The PDK used here is IHP SG13G2 with a modified .lib file: the timing, capacitance and power values were changed, while the .lef, .gds and wire RC files are unchanged. All results below are for the modified .lib, and differ from what the original PDK gives.

## src/rtl/riscv_pkg.sv

```systemverilog
// riscv_pkg: shared core widths, instruction type and the canonical NOP encoding.
package riscv_pkg;
    localparam int XLEN = 64;
    localparam int ILEN = 32;
    typedef logic [ILEN-1:0] instruction_t;
    localparam instruction_t NOP_INSTR = 32'h00000013;
endpackage

```

## src/rtl/instruction_memory.sv

```systemverilog
// instruction_memory: word-addressed IMEM, combinational read, synchronous preload write, no reset.
module instruction_memory
    import riscv_pkg::*;
#(
    parameter int IMEM_WORDS = 64
) (
    input  logic                          clk,
    input  logic                          we_i,
    input  logic [$clog2(IMEM_WORDS)-1:0] waddr_i,
    input  logic [ILEN-1:0]               wdata_i,
    input  logic [$clog2(IMEM_WORDS)-1:0] raddr_i,
    output logic [ILEN-1:0]               rdata_o
);
    instruction_t mem [IMEM_WORDS];
    always_ff @(posedge clk) begin
        if (we_i) mem[waddr_i] <= wdata_i;
    end
    assign rdata_o = mem[raddr_i];
endmodule

```

## src/rtl/if_stage.sv

```systemverilog
// if_stage: PC register, IMEM fetch and IF/ID register with stall and branch flush.
// Optional IF_STAGE_PERF_CNT_EN adds fetch/stall/flush event counters.
module if_stage
    import riscv_pkg::*;
#(
    parameter logic [63:0] PC_RESET   = 64'h0,
    parameter int          IMEM_WORDS = 64
) (
    input  logic                          clk,
    input  logic                          reset,
    input  logic                          stall,
    input  logic                          branch_taken,
    input  logic [63:0]                   branch_target,
    input  logic                          imem_we,
    input  logic [$clog2(IMEM_WORDS)-1:0] imem_waddr,
    input  logic [31:0]                   imem_wdata,
    output logic [63:0]                   PC_Out,
    output logic [63:0]                   ifid_pc,
    output logic [31:0]                   ifid_instr,
    output logic                          ifid_valid
`ifdef IF_STAGE_PERF_CNT_EN
    ,
    output logic [31:0]                   fetch_cnt,
    output logic [31:0]                   stall_cnt,
    output logic [31:0]                   flush_cnt
`endif
);
    localparam int AW = $clog2(IMEM_WORDS);

    instruction_t   fetch_word;
    logic [XLEN-1:0] pc_q, pc_d, ifid_pc_q, ifid_pc_d;
    instruction_t   ifid_instr_q, ifid_instr_d;
    logic           ifid_valid_q, ifid_valid_d;

    // Upper PC bits are dropped so fetches wrap modulo the memory depth.
    instruction_memory #(.IMEM_WORDS(IMEM_WORDS)) u_imem (
        .clk     (clk),
        .we_i    (imem_we),
        .waddr_i (imem_waddr),
        .wdata_i (imem_wdata),
        .raddr_i (pc_q[2 +: AW]),
        .rdata_o (fetch_word)
    );

    always_comb begin
        pc_d         = pc_q;
        ifid_pc_d    = ifid_pc_q;
        ifid_instr_d = ifid_instr_q;
        ifid_valid_d = ifid_valid_q;
        if (branch_taken) begin
            pc_d         = branch_target & ~XLEN'(3);
            ifid_pc_d    = '0;
            ifid_instr_d = NOP_INSTR;
            ifid_valid_d = 1'b0;
        end else if (!stall) begin
            pc_d         = pc_q + XLEN'(4);
            ifid_pc_d    = pc_q;
            ifid_instr_d = fetch_word;
            ifid_valid_d = 1'b1;
        end
    end

    always_ff @(posedge clk) begin
        if (reset) begin
            pc_q         <= PC_RESET;
            ifid_pc_q    <= '0;
            ifid_instr_q <= NOP_INSTR;
            ifid_valid_q <= 1'b0;
        end else begin
            pc_q         <= pc_d;
            ifid_pc_q    <= ifid_pc_d;
            ifid_instr_q <= ifid_instr_d;
            ifid_valid_q <= ifid_valid_d;
        end
    end

    assign PC_Out     = pc_q;
    assign ifid_pc    = ifid_pc_q;
    assign ifid_instr = ifid_instr_q;
    assign ifid_valid = ifid_valid_q;

`ifdef IF_STAGE_PERF_CNT_EN
    logic [31:0] fetch_q, stall_q, flush_q;
    always_ff @(posedge clk) begin
        fetch_q <= reset ? '0 : fetch_q + 32'(!branch_taken && !stall);
        stall_q <= reset ? '0 : stall_q + 32'(!branch_taken && stall);
        flush_q <= reset ? '0 : flush_q + 32'(branch_taken);
    end
    assign fetch_cnt = fetch_q;
    assign stall_cnt = stall_q;
    assign flush_cnt = flush_q;
`endif
endmodule

```

## config.mk

```make
export PLATFORM = ihp-sg13g2
export DESIGN_NAME = if_stage
export DESIGN_NICKNAME = d
export VERILOG_FILES = /design/src/rtl/riscv_pkg.sv /design/src/rtl/instruction_memory.sv /design/src/rtl/if_stage.sv
export SDC_FILE = /design/constraint.sdc
export NUM_CORES = 2
export LEC_CHECK = 0
export BUFFER_PORTS_ARGS = -buffer_cell sg13g2_buf_4
export CORE_MARGIN = 17
export CORE_UTILIZATION = 40
export CTS_CLUSTER_DIAMETER = 120
export DETAILED_ROUTE_END_ITERATION = 10
export LIB_FILES = /design/modified/sg13g2_stdcell_typ_1p20V_25C.lib
export PLACE_DENSITY = 0.67
export SYNTH_ARGS = -nofsm -noshare
export SYNTH_HDL_FRONTEND = slang
export SYNTH_SLANG_ARGS = --single-unit
export TNS_END_PERCENT = 1
```

## constraint.sdc

```tcl
create_clock -name clk -period 1.4 [get_ports clk]
set_input_delay 0 -clock clk [delete_from_list [all_inputs] [get_ports clk]]
set_output_delay 0 -clock clk [all_outputs]
set_load 0.01 [all_outputs]
```

## ihp-sg13g2_excerpts/config.mk

```make
# Excerpt of ihp-sg13g2/config.mk
# A value set with ?= is a default, which the design's own settings replace.
export DONT_USE_CELLS += \
sg13g2_lgcp_1 \
sg13g2_sighold \
sg13g2_slgcp_1 \
sg13g2_dfrbp_2
export CORE_MARGIN ?= 17.5
export PLACE_DENSITY ?= 0.65
export MIN_ROUTING_LAYER    ?= Metal2
export MAX_ROUTING_LAYER    ?= Metal5
```

## ihp-sg13g2_excerpts/tech.lef

```lef
# Excerpt of ihp-sg13g2/lef/sg13g2_tech.lef
LAYER Metal1
  TYPE ROUTING ;
  DIRECTION HORIZONTAL ;
  PITCH 0.42 ;
  WIDTH 0.16 ;
END Metal1
LAYER Metal2
  TYPE ROUTING ;
  DIRECTION VERTICAL ;
  PITCH 0.48 ;
  WIDTH 0.20 ;
END Metal2
LAYER Metal3
  TYPE ROUTING ;
  DIRECTION HORIZONTAL ;
  PITCH 0.42 ;
  WIDTH 0.20 ;
END Metal3
LAYER Metal4
  TYPE ROUTING ;
  DIRECTION VERTICAL ;
  PITCH 0.48 ;
  WIDTH 0.20 ;
END Metal4
LAYER Metal5
  TYPE ROUTING ;
  DIRECTION HORIZONTAL ;
  PITCH 0.42 ;
  WIDTH 0.20 ;
END Metal5
# Excerpt of ihp-sg13g2/lef/sg13g2_stdcell.lef
SITE CoreSite
  CLASS CORE ;
  SIZE 0.48 BY 3.78 ;
END CoreSite
```

## ihp-sg13g2_excerpts/setRC.tcl

```tcl
# Excerpt of ihp-sg13g2/setRC.tcl
# Resistance in kohm and capacitance in pF, per um of wire. Final timing uses extracted values instead.
set_layer_rc -layer Metal2 -resistance 2.53519E-03 -capacitance 1.69121E-04
set_layer_rc -layer Metal3 -resistance 1.54329E-03 -capacitance 1.82832E-04
set_layer_rc -layer Metal4 -resistance 6.31424E-04 -capacitance 1.66454E-04
set_layer_rc -layer Metal5 -resistance 6.84051E-04 -capacitance 8.57431E-05
set_wire_rc -signal -resistance 2.07259E-03 -capacitance 1.73072E-04
set_wire_rc -clock -resistance 2.48603E-03 -capacitance 1.44812E-04
```

## ihp-sg13g2_excerpts/modified/cells.lib

```liberty
/* modified .lib: these are not the original PDK's values */
/* Excerpt of the modified library that the flow read. Cells: for some kinds of gate, the type with
   the most total area after synthesis. Some cells of the worst setup path after synthesis are
   included. Some of that path's arcs have their delay table, with only the index points near the
   path's slews and loads. Where several tables fit an arc's edges, the slowest sets its delay;
   tables that set no delay on this path are left out. The other tables are samples, cut to their
   first index points. Other cells, attributes and tables are omitted. */
/* /design/modified/sg13g2_stdcell_typ_1p20V_25C.lib (modified) */
library (sg13g2_stdcell_typ_1p20V_25C) {
  delay_model : table_lookup;
  capacitive_load_unit (1,pf);
  leakage_power_unit : "1pW";
  time_unit : "1ns";
  voltage_unit : "1V";
  nom_voltage : 1.2;
  power_lut_template (POWER_7x7ds1) {
    variable_1 : input_transition_time;
    variable_2 : total_output_net_capacitance;
  }
  lu_table_template (TIMING_DELAY_7x7ds1) {
    variable_1 : input_net_transition;
    variable_2 : total_output_net_capacitance;
  }
  power_lut_template (passive_POWER_7x1ds1) {
    variable_1 : input_transition_time;
  }
  cell (sg13g2_a21oi_1) {
    area : 9.072;
    cell_leakage_power : 61.8176;
    pin (Y) {
      direction : "output";
      function : "!((A1*A2)+B1)";
    }
    pin (A1) {
      direction : "input";
      capacitance : 0.00316462;
      rise_capacitance : 0.00313522;
      fall_capacitance : 0.00319402;
    }
    pin (A2) {
      direction : "input";
      capacitance : 0.00320196;
      rise_capacitance : 0.00325061;
      fall_capacitance : 0.00315332;
    }
    pin (B1) {
      direction : "input";
      capacitance : 0.0030222;
      rise_capacitance : 0.00309624;
      fall_capacitance : 0.00294818;
    }
  }
  cell (sg13g2_a22oi_1) {
    area : 10.8486;
    pin (Y) {
      direction : "output";
      function : "!((A1*A2)+(B1*B2))";
      timing () {
        related_pin : "A2";
        timing_sense : negative_unate;
        timing_type : combinational;
        when : "(A1 * B1)";
        cell_rise (TIMING_DELAY_7x7ds1) {
          index_1 ("0.0186, 0.0966, 0.174");
          index_2 ("0.001, 0.0234");
          values ( \
            "0.0442018, 0.138362", \
            "0.0658348, 0.162685", \
            "0.0793771, 0.183102" \
          );
        }
      }
    }
    pin (A1) {
      direction : "input";
      capacitance : 0.00325879;
      rise_capacitance : 0.0032346;
      fall_capacitance : 0.00328298;
    }
    pin (A2) {
      direction : "input";
      capacitance : 0.00325047;
      rise_capacitance : 0.00330441;
      fall_capacitance : 0.00319655;
    }
    pin (B1) {
      direction : "input";
      capacitance : 0.00318976;
      rise_capacitance : 0.0033338;
      fall_capacitance : 0.00304573;
    }
    pin (B2) {
      direction : "input";
      capacitance : 0.00316616;
      rise_capacitance : 0.00323273;
      fall_capacitance : 0.0030996;
    }
  }
  cell (sg13g2_and2_1) {
    area : 9.072;
    cell_leakage_power : 75.6855;
    pin (X) {
      direction : "output";
      function : "(A*B)";
      timing () {
        related_pin : "A";
        timing_sense : positive_unate;
        timing_type : combinational;
        cell_rise (TIMING_DELAY_7x7ds1) {
          index_1 ("0.0186, 0.0966, 0.174");
          index_2 ("0.001, 0.0234, 0.039");
          values ( \
            "0.053701, 0.109416, 0.144816", \
            "0.0797746, 0.136278, 0.171616", \
            "0.0968849, 0.154058, 0.189579" \
          );
        }
      }
    }
    pin (A) {
      direction : "input";
      capacitance : 0.00302565;
      rise_capacitance : 0.0030278;
      fall_capacitance : 0.00302348;
    }
    pin (B) {
      direction : "input";
      capacitance : 0.00301798;
      rise_capacitance : 0.0030815;
      fall_capacitance : 0.00295446;
    }
  }
  cell (sg13g2_buf_4) {
    area : 14.5152;
    cell_leakage_power : 145.062;
    pin (X) {
      direction : "output";
      function : "A";
      timing () {
        related_pin : "A";
        timing_sense : positive_unate;
        timing_type : combinational;
        cell_rise (TIMING_DELAY_7x7ds1) {
          index_1 ("0.0186, 0.0966, 0.174, 0.3294");
          index_2 ("0.001, 0.0936, 0.156");
          values ( \
            "0.0666109, 0.137684, 0.179064", \
            "0.105808, 0.177993, 0.219158", \
            "0.133545, 0.208054, 0.249061", \
            "0.174855, 0.254408, 0.294377" \
          );
        }
      }
      internal_power () {
        related_pin : "A";
        rise_power (POWER_7x7ds1) {
          index_1 ("0.0186, 0.0966, 0.174");
          index_2 ("0.001, 0.0936");
          values ( \
            "0.0208087, 0.022863", \
            "0.0205038, 0.0219365", \
            "0.020824, 0.0216435" \
          );
        }
      }
    }
    pin (A) {
      direction : "input";
      capacitance : 0.00507195;
      rise_capacitance : 0.0052871;
      fall_capacitance : 0.0048568;
    }
  }
  cell (sg13g2_buf_8) {
    area : 23.5872;
    pin (X) {
      direction : "output";
      function : "A";
      timing () {
        related_pin : "A";
        timing_sense : positive_unate;
        timing_type : combinational;
        cell_rise (TIMING_DELAY_7x7ds1) {
          index_1 ("0.0186, 0.0966");
          index_2 ("0.001, 0.1872");
          values ( \
            "0.0525182, 0.120988", \
            "0.0880578, 0.157633" \
          );
        }
      }
    }
    pin (A) {
      direction : "input";
      capacitance : 0.0117351;
      rise_capacitance : 0.0119311;
      fall_capacitance : 0.0115391;
    }
  }
  cell (sg13g2_dfrbpq_1) {
    area : 48.9888;
    cell_leakage_power : 260.363;
    pin (Q) {
      direction : "output";
      function : "IQ";
      timing () {
        related_pin : "CLK";
        timing_sense : non_unate;
        timing_type : rising_edge;
        cell_rise (TIMING_DELAY_7x7ds1) {
          index_1 ("0.0186, 0.0966");
          index_2 ("0.001, 0.0234, 0.039");
          values ( \
            "0.110982, 0.157305, 0.188059", \
            "0.137657, 0.184388, 0.215225" \
          );
        }
      }
    }
    pin (CLK) {
      direction : "input";
      capacitance : 0.00321283;
      rise_capacitance : 0.00344445;
      fall_capacitance : 0.00294261;
      internal_power () {
        rise_power (passive_POWER_7x1ds1) {
          index_1 ("0.0186, 0.0966");
          values ( \
            "0.00983165, 0.00948784" \
          );
        }
      }
    }
    pin (D) {
      direction : "input";
      capacitance : 0.00164676;
      rise_capacitance : 0.00163505;
      fall_capacitance : 0.00165848;
    }
    pin (RESET_B) {
      direction : "input";
      capacitance : 0.00590053;
      rise_capacitance : 0.00591204;
      fall_capacitance : 0.00589092;
    }
    ff (IQ,IQN) {
      clear : "RESET_B'";
      clocked_on : "CLK";
      next_state : "D";
    }
  }
  cell (sg13g2_inv_1) {
    area : 5.4432;
    cell_leakage_power : 33.3917;
    pin (Y) {
      direction : "output";
      function : "!(A)";
      timing () {
        related_pin : "A";
        timing_sense : negative_unate;
        timing_type : combinational;
        cell_rise (TIMING_DELAY_7x7ds1) {
          index_1 ("0.0186, 0.0966");
          index_2 ("0.001, 0.0234, 0.039");
          values ( \
            "0.0178913, 0.0738603, 0.111479", \
            "0.0346551, 0.11082, 0.149938" \
          );
        }
      }
    }
    pin (A) {
      direction : "input";
      capacitance : 0.0041578;
      rise_capacitance : 0.00423284;
      fall_capacitance : 0.00408278;
    }
  }
  cell (sg13g2_mux2_1) {
    area : 18.144;
    cell_leakage_power : 155.194;
    pin (X) {
      direction : "output";
      function : "(!S*A0)+(S*A1)";
      internal_power () {
        related_pin : "S";
        rise_power (POWER_7x7ds1) {
          index_1 ("0.0186, 0.0966");
          index_2 ("0.001, 0.0234, 0.039");
          values ( \
            "0.0108921, 0.0113488, 0.0113818", \
            "0.0107825, 0.0112161, 0.0112862" \
          );
        }
      }
    }
    pin (A0) {
      direction : "input";
      capacitance : 0.00358691;
      rise_capacitance : 0.00364168;
      fall_capacitance : 0.00353212;
    }
    pin (A1) {
      direction : "input";
      capacitance : 0.00372115;
      rise_capacitance : 0.0037757;
      fall_capacitance : 0.00366659;
    }
    pin (S) {
      direction : "input";
      capacitance : 0.0065149;
      rise_capacitance : 0.0065746;
      fall_capacitance : 0.0064552;
    }
  }
  cell (sg13g2_mux4_1) {
    area : 38.1024;
    pin (X) {
      direction : "output";
      function : "(A0*(!S0*!S1))+(A1*(S0*!S1))+(A2*(!S0*S1))+(A3*(S0*S1))";
      timing () {
        related_pin : "A3";
        timing_sense : positive_unate;
        timing_type : combinational;
        cell_fall (TIMING_DELAY_7x7ds1) {
          index_1 ("0.0186, 0.0966, 0.174");
          index_2 ("0.001, 0.0234");
          values ( \
            "0.109853, 0.161658", \
            "0.129426, 0.18114", \
            "0.145373, 0.197437" \
          );
        }
      }
      timing () {
        related_pin : "S0";
        timing_sense : negative_unate;
        timing_type : combinational;
        when : "(A2 * !A3 * S1)";
        cell_fall (TIMING_DELAY_7x7ds1) {
          index_1 ("0.0966, 0.174");
          index_2 ("0.001, 0.0234");
          values ( \
            "0.150034, 0.201748", \
            "0.166198, 0.217856" \
          );
        }
      }
    }
    pin (A0) {
      direction : "input";
      capacitance : 0.0035893;
      rise_capacitance : 0.00364539;
      fall_capacitance : 0.00353321;
    }
    pin (A1) {
      direction : "input";
      capacitance : 0.00356006;
      rise_capacitance : 0.00361271;
      fall_capacitance : 0.00350743;
    }
    pin (A2) {
      direction : "input";
      capacitance : 0.00358755;
      rise_capacitance : 0.00364141;
      fall_capacitance : 0.0035337;
    }
    pin (A3) {
      direction : "input";
      capacitance : 0.00366722;
      rise_capacitance : 0.00371957;
      fall_capacitance : 0.00361486;
    }
    pin (S0) {
      direction : "input";
      capacitance : 0.0106409;
      rise_capacitance : 0.0126816;
      fall_capacitance : 0.0086003;
    }
    pin (S1) {
      direction : "input";
      capacitance : 0.00647328;
      rise_capacitance : 0.00654456;
      fall_capacitance : 0.00640201;
    }
  }
  cell (sg13g2_nand2_1) {
    area : 7.2576;
    cell_leakage_power : 53.6221;
    pin (Y) {
      direction : "output";
      function : "!(A*B)";
      timing () {
        related_pin : "A";
        timing_sense : negative_unate;
        timing_type : combinational;
        cell_rise (TIMING_DELAY_7x7ds1) {
          index_1 ("0.0186, 0.0966, 0.174");
          index_2 ("0.001, 0.0234, 0.039");
          values ( \
            "0.0211277, 0.0807801, 0.120989", \
            "0.0406462, 0.120447, 0.162091", \
            "0.0503867, 0.151876, 0.198494" \
          );
        }
      }
    }
    pin (A) {
      direction : "input";
      capacitance : 0.00357855;
      rise_capacitance : 0.00363027;
      fall_capacitance : 0.00352683;
    }
    pin (B) {
      direction : "input";
      capacitance : 0.00369287;
      rise_capacitance : 0.00383908;
      fall_capacitance : 0.00354665;
    }
  }
  cell (sg13g2_nor2_1) {
    area : 7.2576;
    cell_leakage_power : 64.6803;
    pin (Y) {
      direction : "output";
      function : "!(A+B)";
      timing () {
        related_pin : "A";
        timing_sense : negative_unate;
        timing_type : combinational;
        cell_rise (TIMING_DELAY_7x7ds1) {
          index_1 ("0.0186, 0.0966, 0.174");
          index_2 ("0.001, 0.0234, 0.039");
          values ( \
            "0.0264272, 0.108938, 0.165498", \
            "0.0413347, 0.128545, 0.185296", \
            "0.0494348, 0.145653, 0.203128" \
          );
        }
      }
    }
    pin (A) {
      direction : "input";
      capacitance : 0.00443939;
      rise_capacitance : 0.00439778;
      fall_capacitance : 0.004481;
    }
    pin (B) {
      direction : "input";
      capacitance : 0.00426183;
      rise_capacitance : 0.00436944;
      fall_capacitance : 0.0041542;
    }
  }
  cell (sg13g2_o21ai_1) {
    area : 9.072;
    cell_leakage_power : 63.32;
    pin (Y) {
      direction : "output";
      function : "!((A1+A2)*B1)";
      timing () {
        related_pin : "A1";
        timing_sense : negative_unate;
        timing_type : combinational;
        cell_rise (TIMING_DELAY_7x7ds1) {
          index_1 ("0.0186, 0.0966, 0.174");
          index_2 ("0.001, 0.0234, 0.039");
          values ( \
            "0.0380997, 0.127467, 0.188661", \
            "0.0543485, 0.145938, 0.207293", \
            "0.0649139, 0.161746, 0.223325" \
          );
        }
      }
    }
    pin (A1) {
      direction : "input";
      capacitance : 0.0047876;
      rise_capacitance : 0.00491914;
      fall_capacitance : 0.00465607;
    }
    pin (A2) {
      direction : "input";
      capacitance : 0.00474365;
      rise_capacitance : 0.00500911;
      fall_capacitance : 0.0044782;
    }
    pin (B1) {
      direction : "input";
      capacitance : 0.00455767;
      rise_capacitance : 0.00468546;
      fall_capacitance : 0.00442989;
    }
  }
  cell (sg13g2_or2_1) {
    area : 9.072;
    cell_leakage_power : 75.8307;
    pin (X) {
      direction : "output";
      function : "(A+B)";
      timing () {
        related_pin : "A";
        timing_sense : positive_unate;
        timing_type : combinational;
        cell_rise (TIMING_DELAY_7x7ds1) {
          index_1 ("0.0186, 0.0966, 0.174");
          index_2 ("0.001, 0.0234");
          values ( \
            "0.028747, 0.0623939", \
            "0.0477005, 0.0816143", \
            "0.0599235, 0.0942806" \
          );
        }
      }
    }
    pin (A) {
      direction : "input";
      capacitance : 0.00372781;
      rise_capacitance : 0.00371354;
      fall_capacitance : 0.00374207;
    }
    pin (B) {
      direction : "input";
      capacitance : 0.00346865;
      rise_capacitance : 0.00354693;
      fall_capacitance : 0.00339036;
    }
  }
  cell (sg13g2_tiehi) {
    area : 7.2576;
    cell_leakage_power : 41.8076;
    pin (L_HI) {
      direction : "output";
      function : "1";
    }
  }
  cell (sg13g2_xnor2_1) {
    area : 14.5152;
    cell_leakage_power : 109.07;
    pin (Y) {
      direction : "output";
      function : "!(A^B)";
      timing () {
        related_pin : "A";
        timing_sense : non_unate;
        timing_type : combinational;
        cell_rise (TIMING_DELAY_7x7ds1) {
          index_1 ("0.0186, 0.0966, 0.174");
          index_2 ("0.001, 0.0234, 0.039");
          values ( \
            "0.0342695, 0.117441, 0.174099", \
            "0.0516208, 0.137707, 0.194594", \
            "0.0623997, 0.155211, 0.212589" \
          );
        }
      }
    }
    pin (A) {
      direction : "input";
      capacitance : 0.00652128;
      rise_capacitance : 0.00655978;
      fall_capacitance : 0.00648278;
    }
    pin (B) {
      direction : "input";
      capacitance : 0.00590244;
      rise_capacitance : 0.00592715;
      fall_capacitance : 0.00587773;
    }
  }
}
```

(results with the modified .lib)
# Word-level counts from Yosys, hierarchy flattened
# Memory sizes are Yosys's and may differ from the RTL's. A register that Yosys moved wholly into a read port is not among the register bits.
# Cells that the tools add are included.
# totals
inputBits,107
n_memories,1
regBits,129
output_inout_bits,161
wordCells,13
ramBits,2048
# mem_list
name,words,width,read_ports,rd_ports_with_merged_regs,wr,line_no,text
u_imem.mem,64,32,1,1,1,instruction_memory.sv:14,instruction_t mem [IMEM_WORDS];
# op_classes
n_mux,4
reduce_logical,2
addsub,1
n_eq_ne,1
# ops
op,count
two-way mux 64 bit,2
adder 64 x 3 -> 64 bit (second input constant),1
two-way mux 1 bit,2
inequality test 2 x 1 -> 1 bit (second input constant),1
OR reduction 2 bit,1
zero test 1 bit,1

# Depth between registers and ports, before layout
# depth
word_depth,3
mapped_depth,11
mapped_depth_nobuf,6

# By module
# A second synthesis with hierarchy kept.
# unflattened
hier_cells,6750
hier_area_um2,191128.3
# by_module_without_submodules
mod,instances,area_per_inst_um2,cells_per_inst,seq_area_each_um2
instruction_memory,1,176304.6,5835,100329.1
if_stage,1,14823.6,915,7691.2

# Least setup slack after synthesis
# OpenSTA, ideal clock, no wires.
# synth_path
kind,register to register
from,register pc_q[2] (netlist: PC_Out[2])
to,register ifid_instr_q[13] (netlist: ifid_instr[13]) (read register of u_imem.mem)
synth_period_minus_slack_ns,1.187
arrival_time_ns,1.101
setup_ns,0.086
t_required_ns,1.314
stages_incl_launch_ff,9
path_buffers,4
path_slack_ns,0.213
path_cell_list,dfrbpq_1 buf_8 buf_4 buf_4 buf_4 mux4_1 mux4_1 a22oi_1 a21oi_1
# synth_lines
item,line_no,text
start: declaration,if_stage.sv:31,"logic [XLEN-1:0] pc_q, pc_d, ifid_pc_q, ifid_pc_d;"
start signal: assignment,if_stage.sv:70,pc_q <= pc_d;
end: declaration,if_stage.sv:32,"instruction_t ifid_instr_q, ifid_instr_d;"

# Final worst setup path
# layout_path
from,input reset
to,register ifid_pc_q[16] (netlist: ifid_pc[16])
# layout_between
elab_chain_cells,1
# layout_rtl
item,line_no,text
start: declaration,if_stage.sv:10,"input logic reset,"
OR reduction 2 bit (no source line),-,
end signal: assignment,if_stage.sv:71,ifid_pc_q <= ifid_pc_d;
end: declaration,if_stage.sv:31,
# No other way between the ends.
# A chain may end at the register's enable or synchronous reset.

# Cells and area after synthesis, for the excerpt's cell types
# synth_cell_usage
lib_cell,count,area_um2
dfrbpq_1,2205,108020.3
mux2_1,2130,38646.7
mux4_1,500,19051.2
buf_4,226,3280.4
nand2_1,263,1908.7
a21oi_1,175,1587.6
nor2_1,173,1255.6
a22oi_1,114,1236.7
o21ai_1,126,1143.1
xnor2_1,30,435.5
and2_1,44,399.2
buf_8,13,306.6
inv_1,35,190.5
or2_1,15,136.1
tiehi,1,7.3
other types (22),962,8863.3
all cells,7012,186468.8

# Slew, load and delay along the worst setup path after synthesis
# OpenSTA, ideal clock, no wires.
# synth_launch
kind,register to register
launch_clk_at_ns,0.0000
# synth_arcs
lib_cell,arc,edges,in_slew_ns,fanout,output_load_pF,arc_delay_ns
dfrbpq_1,CLK->Q,rise->rise,0.0000,2,0.0219,0.1478
buf_8,A->X,rise->rise,0.0692,6,0.0353,0.0883
buf_4,A->X,rise->rise,0.0311,8,0.0464,0.1078
buf_4,A->X,rise->rise,0.0588,10,0.1120,0.1706
buf_4,A->X,rise->rise,0.1180,10,0.1268,0.2082
mux4_1,S0->X,rise->fall,0.1323,1,0.0036,0.1635
mux4_1,A3->X,fall->fall,0.0264,1,0.0032,0.1169
a22oi_1,A2->Y,fall->rise,0.0262,1,0.0032,0.0558
a21oi_1,A2->Y,rise->fall,0.0495,1,0.0017,0.0418
# synth_path_end
arrival_time_ns,1.1008
t_required_ns,1.3138
path_slack_ns,0.2130

(results with the modified .lib)
==> results_dict.tcl <==
set metrics [dict create \
    tightestPinTransition_ps 458 \
    start_kind "input pin" \
    fp.coreArea_um2 464000 \
    setup_viol_count_final 316 \
    area_growth_pct 28.0 \
    grt_pass1_wl_um 671000 \
    crit_path_max_fanout 8 \
    wl_metal2_um 242000 \
    grt_max_degree 17 \
    antenna_left 0 \
    antenna_found_initial 10 \
    hold_start "imem_wdata[15]" \
    maxCapViolCount 0 \
    metal4_length_um 17600 \
    syn-instance-count 7012 \
    htreeDepth 6 \
    die_w_um 717 \
    taps 0 \
    fin_skew_ps 26.5 \
    stdcell_area_um2 239000 \
    syn_area_um2 186000 \
    status "complete, but fails checks" \
    layout.nets 10800 \
    placementRows 180 \
    reg2reg_depth 7 \
    synth_top_area_cell "dfrbpq_1" \
    vdd_drop_max_mv 47.4 \
    criticalPathCategory "input pin to register" \
    drt_iter0_drc 4293 \
    gp_congestion 0.489 \
    drv_fanout 3 \
    synth_seq_area_share_pct 57.9 \
    cp.required_ps 1800 \
    ys_ff_latch 2205 \
    dpl_cell_area_um2 215000 \
    timing.rr.start "PC_Out[3]" \
    reg2reg_slack_ps -50 \
    final-max-slew-violation-count 0 \
    fill_cells 23500 \
    worstReg2RegEnd "ifid_instr[13]" \
    crit_path_end_kind "register" \
    die_y_um 717 \
    min_period_ps 1550 \
    via_count 68200 \
    num_io_pins 268 \
    hold_path.class "input pin to register" \
    leakage_nw 11000 \
    yosysMostFrequentCell "dfrbpq_1" \
    drtPass1Iterations 5 \
    dp_hpwl_um 366000 \
    critPathLaunch "reset" \
    fin_cells 10800 \
    synthTopCellsByArea "dfrbpq_1 58%, mux2_1 21%, mux4_1 10%" \
    wl_per_cell_um 45.1 \
    numCtsBuffers 359 \
    viasPerCell 6.33 \
    holdPathEnd "u_imem.mem[39][15]" \
    relSlewSlack_pct 81.7 \
    place_inst 10100 \
    drive_above_1_share_pct 13.6 \
    worstPathArrival_ps 1950 \
    path_clk_slew_ps 20 \
    track_usage_pct 11.8 \
    grt-ovfl-total 0 \
    cts_max_path_buffers 4 \
    portBuffers 261 \
    grt_pass1_vias 71600 \
    final.period_utilization_pct 111 \
    p_total_mw 180 \
    violations "max-fanout violations, negative setup slack" \
    powerDensity_nw_per_um2 752 \
    yosysTopAreaCellShare_pct 57.9 \
    wirelength_um 486000 \
    dr_wl_metal3_um 225000 \
    rsz0062_at_grt "yes" \
    initial_core_util_pct 40.2 \
    cts_tree "built" \
    cts-root-buf "buf_16" \
    synth_flop_cell "dfrbpq_1" \
    top_layer "Metal5" \
    ys_top_cells_by_count "2205 x dfrbpq_1, 2130 x mux2_1, 500 x mux4_1, 304 x buf_1, 271 x buf_2" \
    cts.sinks 2205 \
    setup_ws_ps -148 \
    avgSynthCellArea_um2 26.6 \
    max_freq_mhz 646 \
    ys_warn_count 1 \
    die_area_um2 514000 \
    finalHoldViolations 0 \
    hold_depth 3 \
    drcViolationCount 0 \
    ys_types 37 \
    clk-insertion-delay-late_ps 490 \
    fin_util_pct 51.4 \
]
[stage by stage]
stage / setup TNS, ps / hold WS (ps) / setup slack, ps
6_report: -15100 / 143 / -148
5_1_grt: -2130 / 14.9 / -120
4_1_cts: -406 / 0.936 / -74.6
3_5_place_dp: -4950 / 145 / -337
3_3_place_gp: -2380 / 138 / -207
2_1_floorplan: 0 / 71.1 / 213
[worst max-delay path, cell delays in order]
cell and delay (ps):
buf_4 70, dlygate4sd3_1 500, or2_1 160, buf_2 130, dlygate4sd3_1 500, buf_1 210
buf_2 150, buf_1 170, a21oi_1 50
[layer usage]
metal,global-route usage (%),vias up
Metal3,19.8,1817
Metal2,27.2,33100
Metal4,0.529,63
Metal5,0.155,-
Metal1,-,33200
[worst max-delay path by stage]
stage,endpoint
after global routing,ifid_instr[14]
final,ifid_pc[16]
after global placement,ifid_instr[14]
after floorplan,ifid_instr[13]
after CTS,ifid_instr[14]
after detailed placement,ifid_instr[4]
[sequential cells by signal (all words and copies together), names as in the netlist]
register    flops
ifid_pc        62
ifid_valid      1
PC_Out         62
ifid_instr     32
u_imem.mem   2048
[logic make-up after synthesis]
group | synth area share, %
and+or+nand+nor | 3.85
DFF | 57.9
buffers and inverters | 4.56
xor gates and xnor gates | 0.311
other | 0.00778
AOI/OAI and AO/OA | 2.40
muxes | 30.9
[layout by cell type, fill, tap and decap left out, types with 5 or more instances in the layout]
cell type,n
nand4_1,36
xnor2_1,30
buf_2,255
and2_1,43
a22oi_1,114
nand2_2,6
nand2_1,257
nor2_2,5
a21oi_2,6
a21o_1,6
and3_1,13
buf_4,437
inv_1,33
and4_1,5
o21ai_1,126
nand2b_1,46
a21oi_1,169
dlygate4sd3_1,253
dfrbpq_2,6
nor2b_1,23
nor3_1,52
mux2_1,2126
dfrbpq_1,2199
buf_1,714
nor4_1,32
mux4_1,500
nor4_2,20
nor3_2,9
a221oi_1,30
buf_16,433
antennanp,12
xor2_1,10
or2_1,15
tiehi,2205
nand3_1,86
nor2_1,169
buf_8,275
[what timing repair did]
item	in CTS	in global routing
gates resized for setup	83	56
hold buffers	252	1
setup buffers	7	5
hold endpoints to repair	2071	1
pin swaps	21	33
cloned	0	0
setup endpoints to repair	42	68
[final cells by class]
| type | instances | area, um^2 | share of cell area, % |
|---|---|---|---|
| sequential | 2205 | 108000 | 45.3 |
| timing repair buffer | 1961 | 25800 | 10.8 |
| clock buffer | 406 | 18300 | 7.68 |
| multi-input combinational | 3953 | 70200 | 29.4 |
| tie | 2209 | 16000 | 6.72 |
| clock inverter | 1 | 7.26 | 0.00304 |
| antenna | 12 | 65.3 | 0.0274 |
| inverter | 37 | 212 | 0.0890 |
[power by group]
| group | switching (mW) | internal [mW] |
|---|---|---|
| Sequential | 3.44 | 85.3 |
| Combinational | 7.05 | 10.6 |
| Clock | 24.4 | 48.7 |
Note: power is estimated with default switching activity, not from simulation.
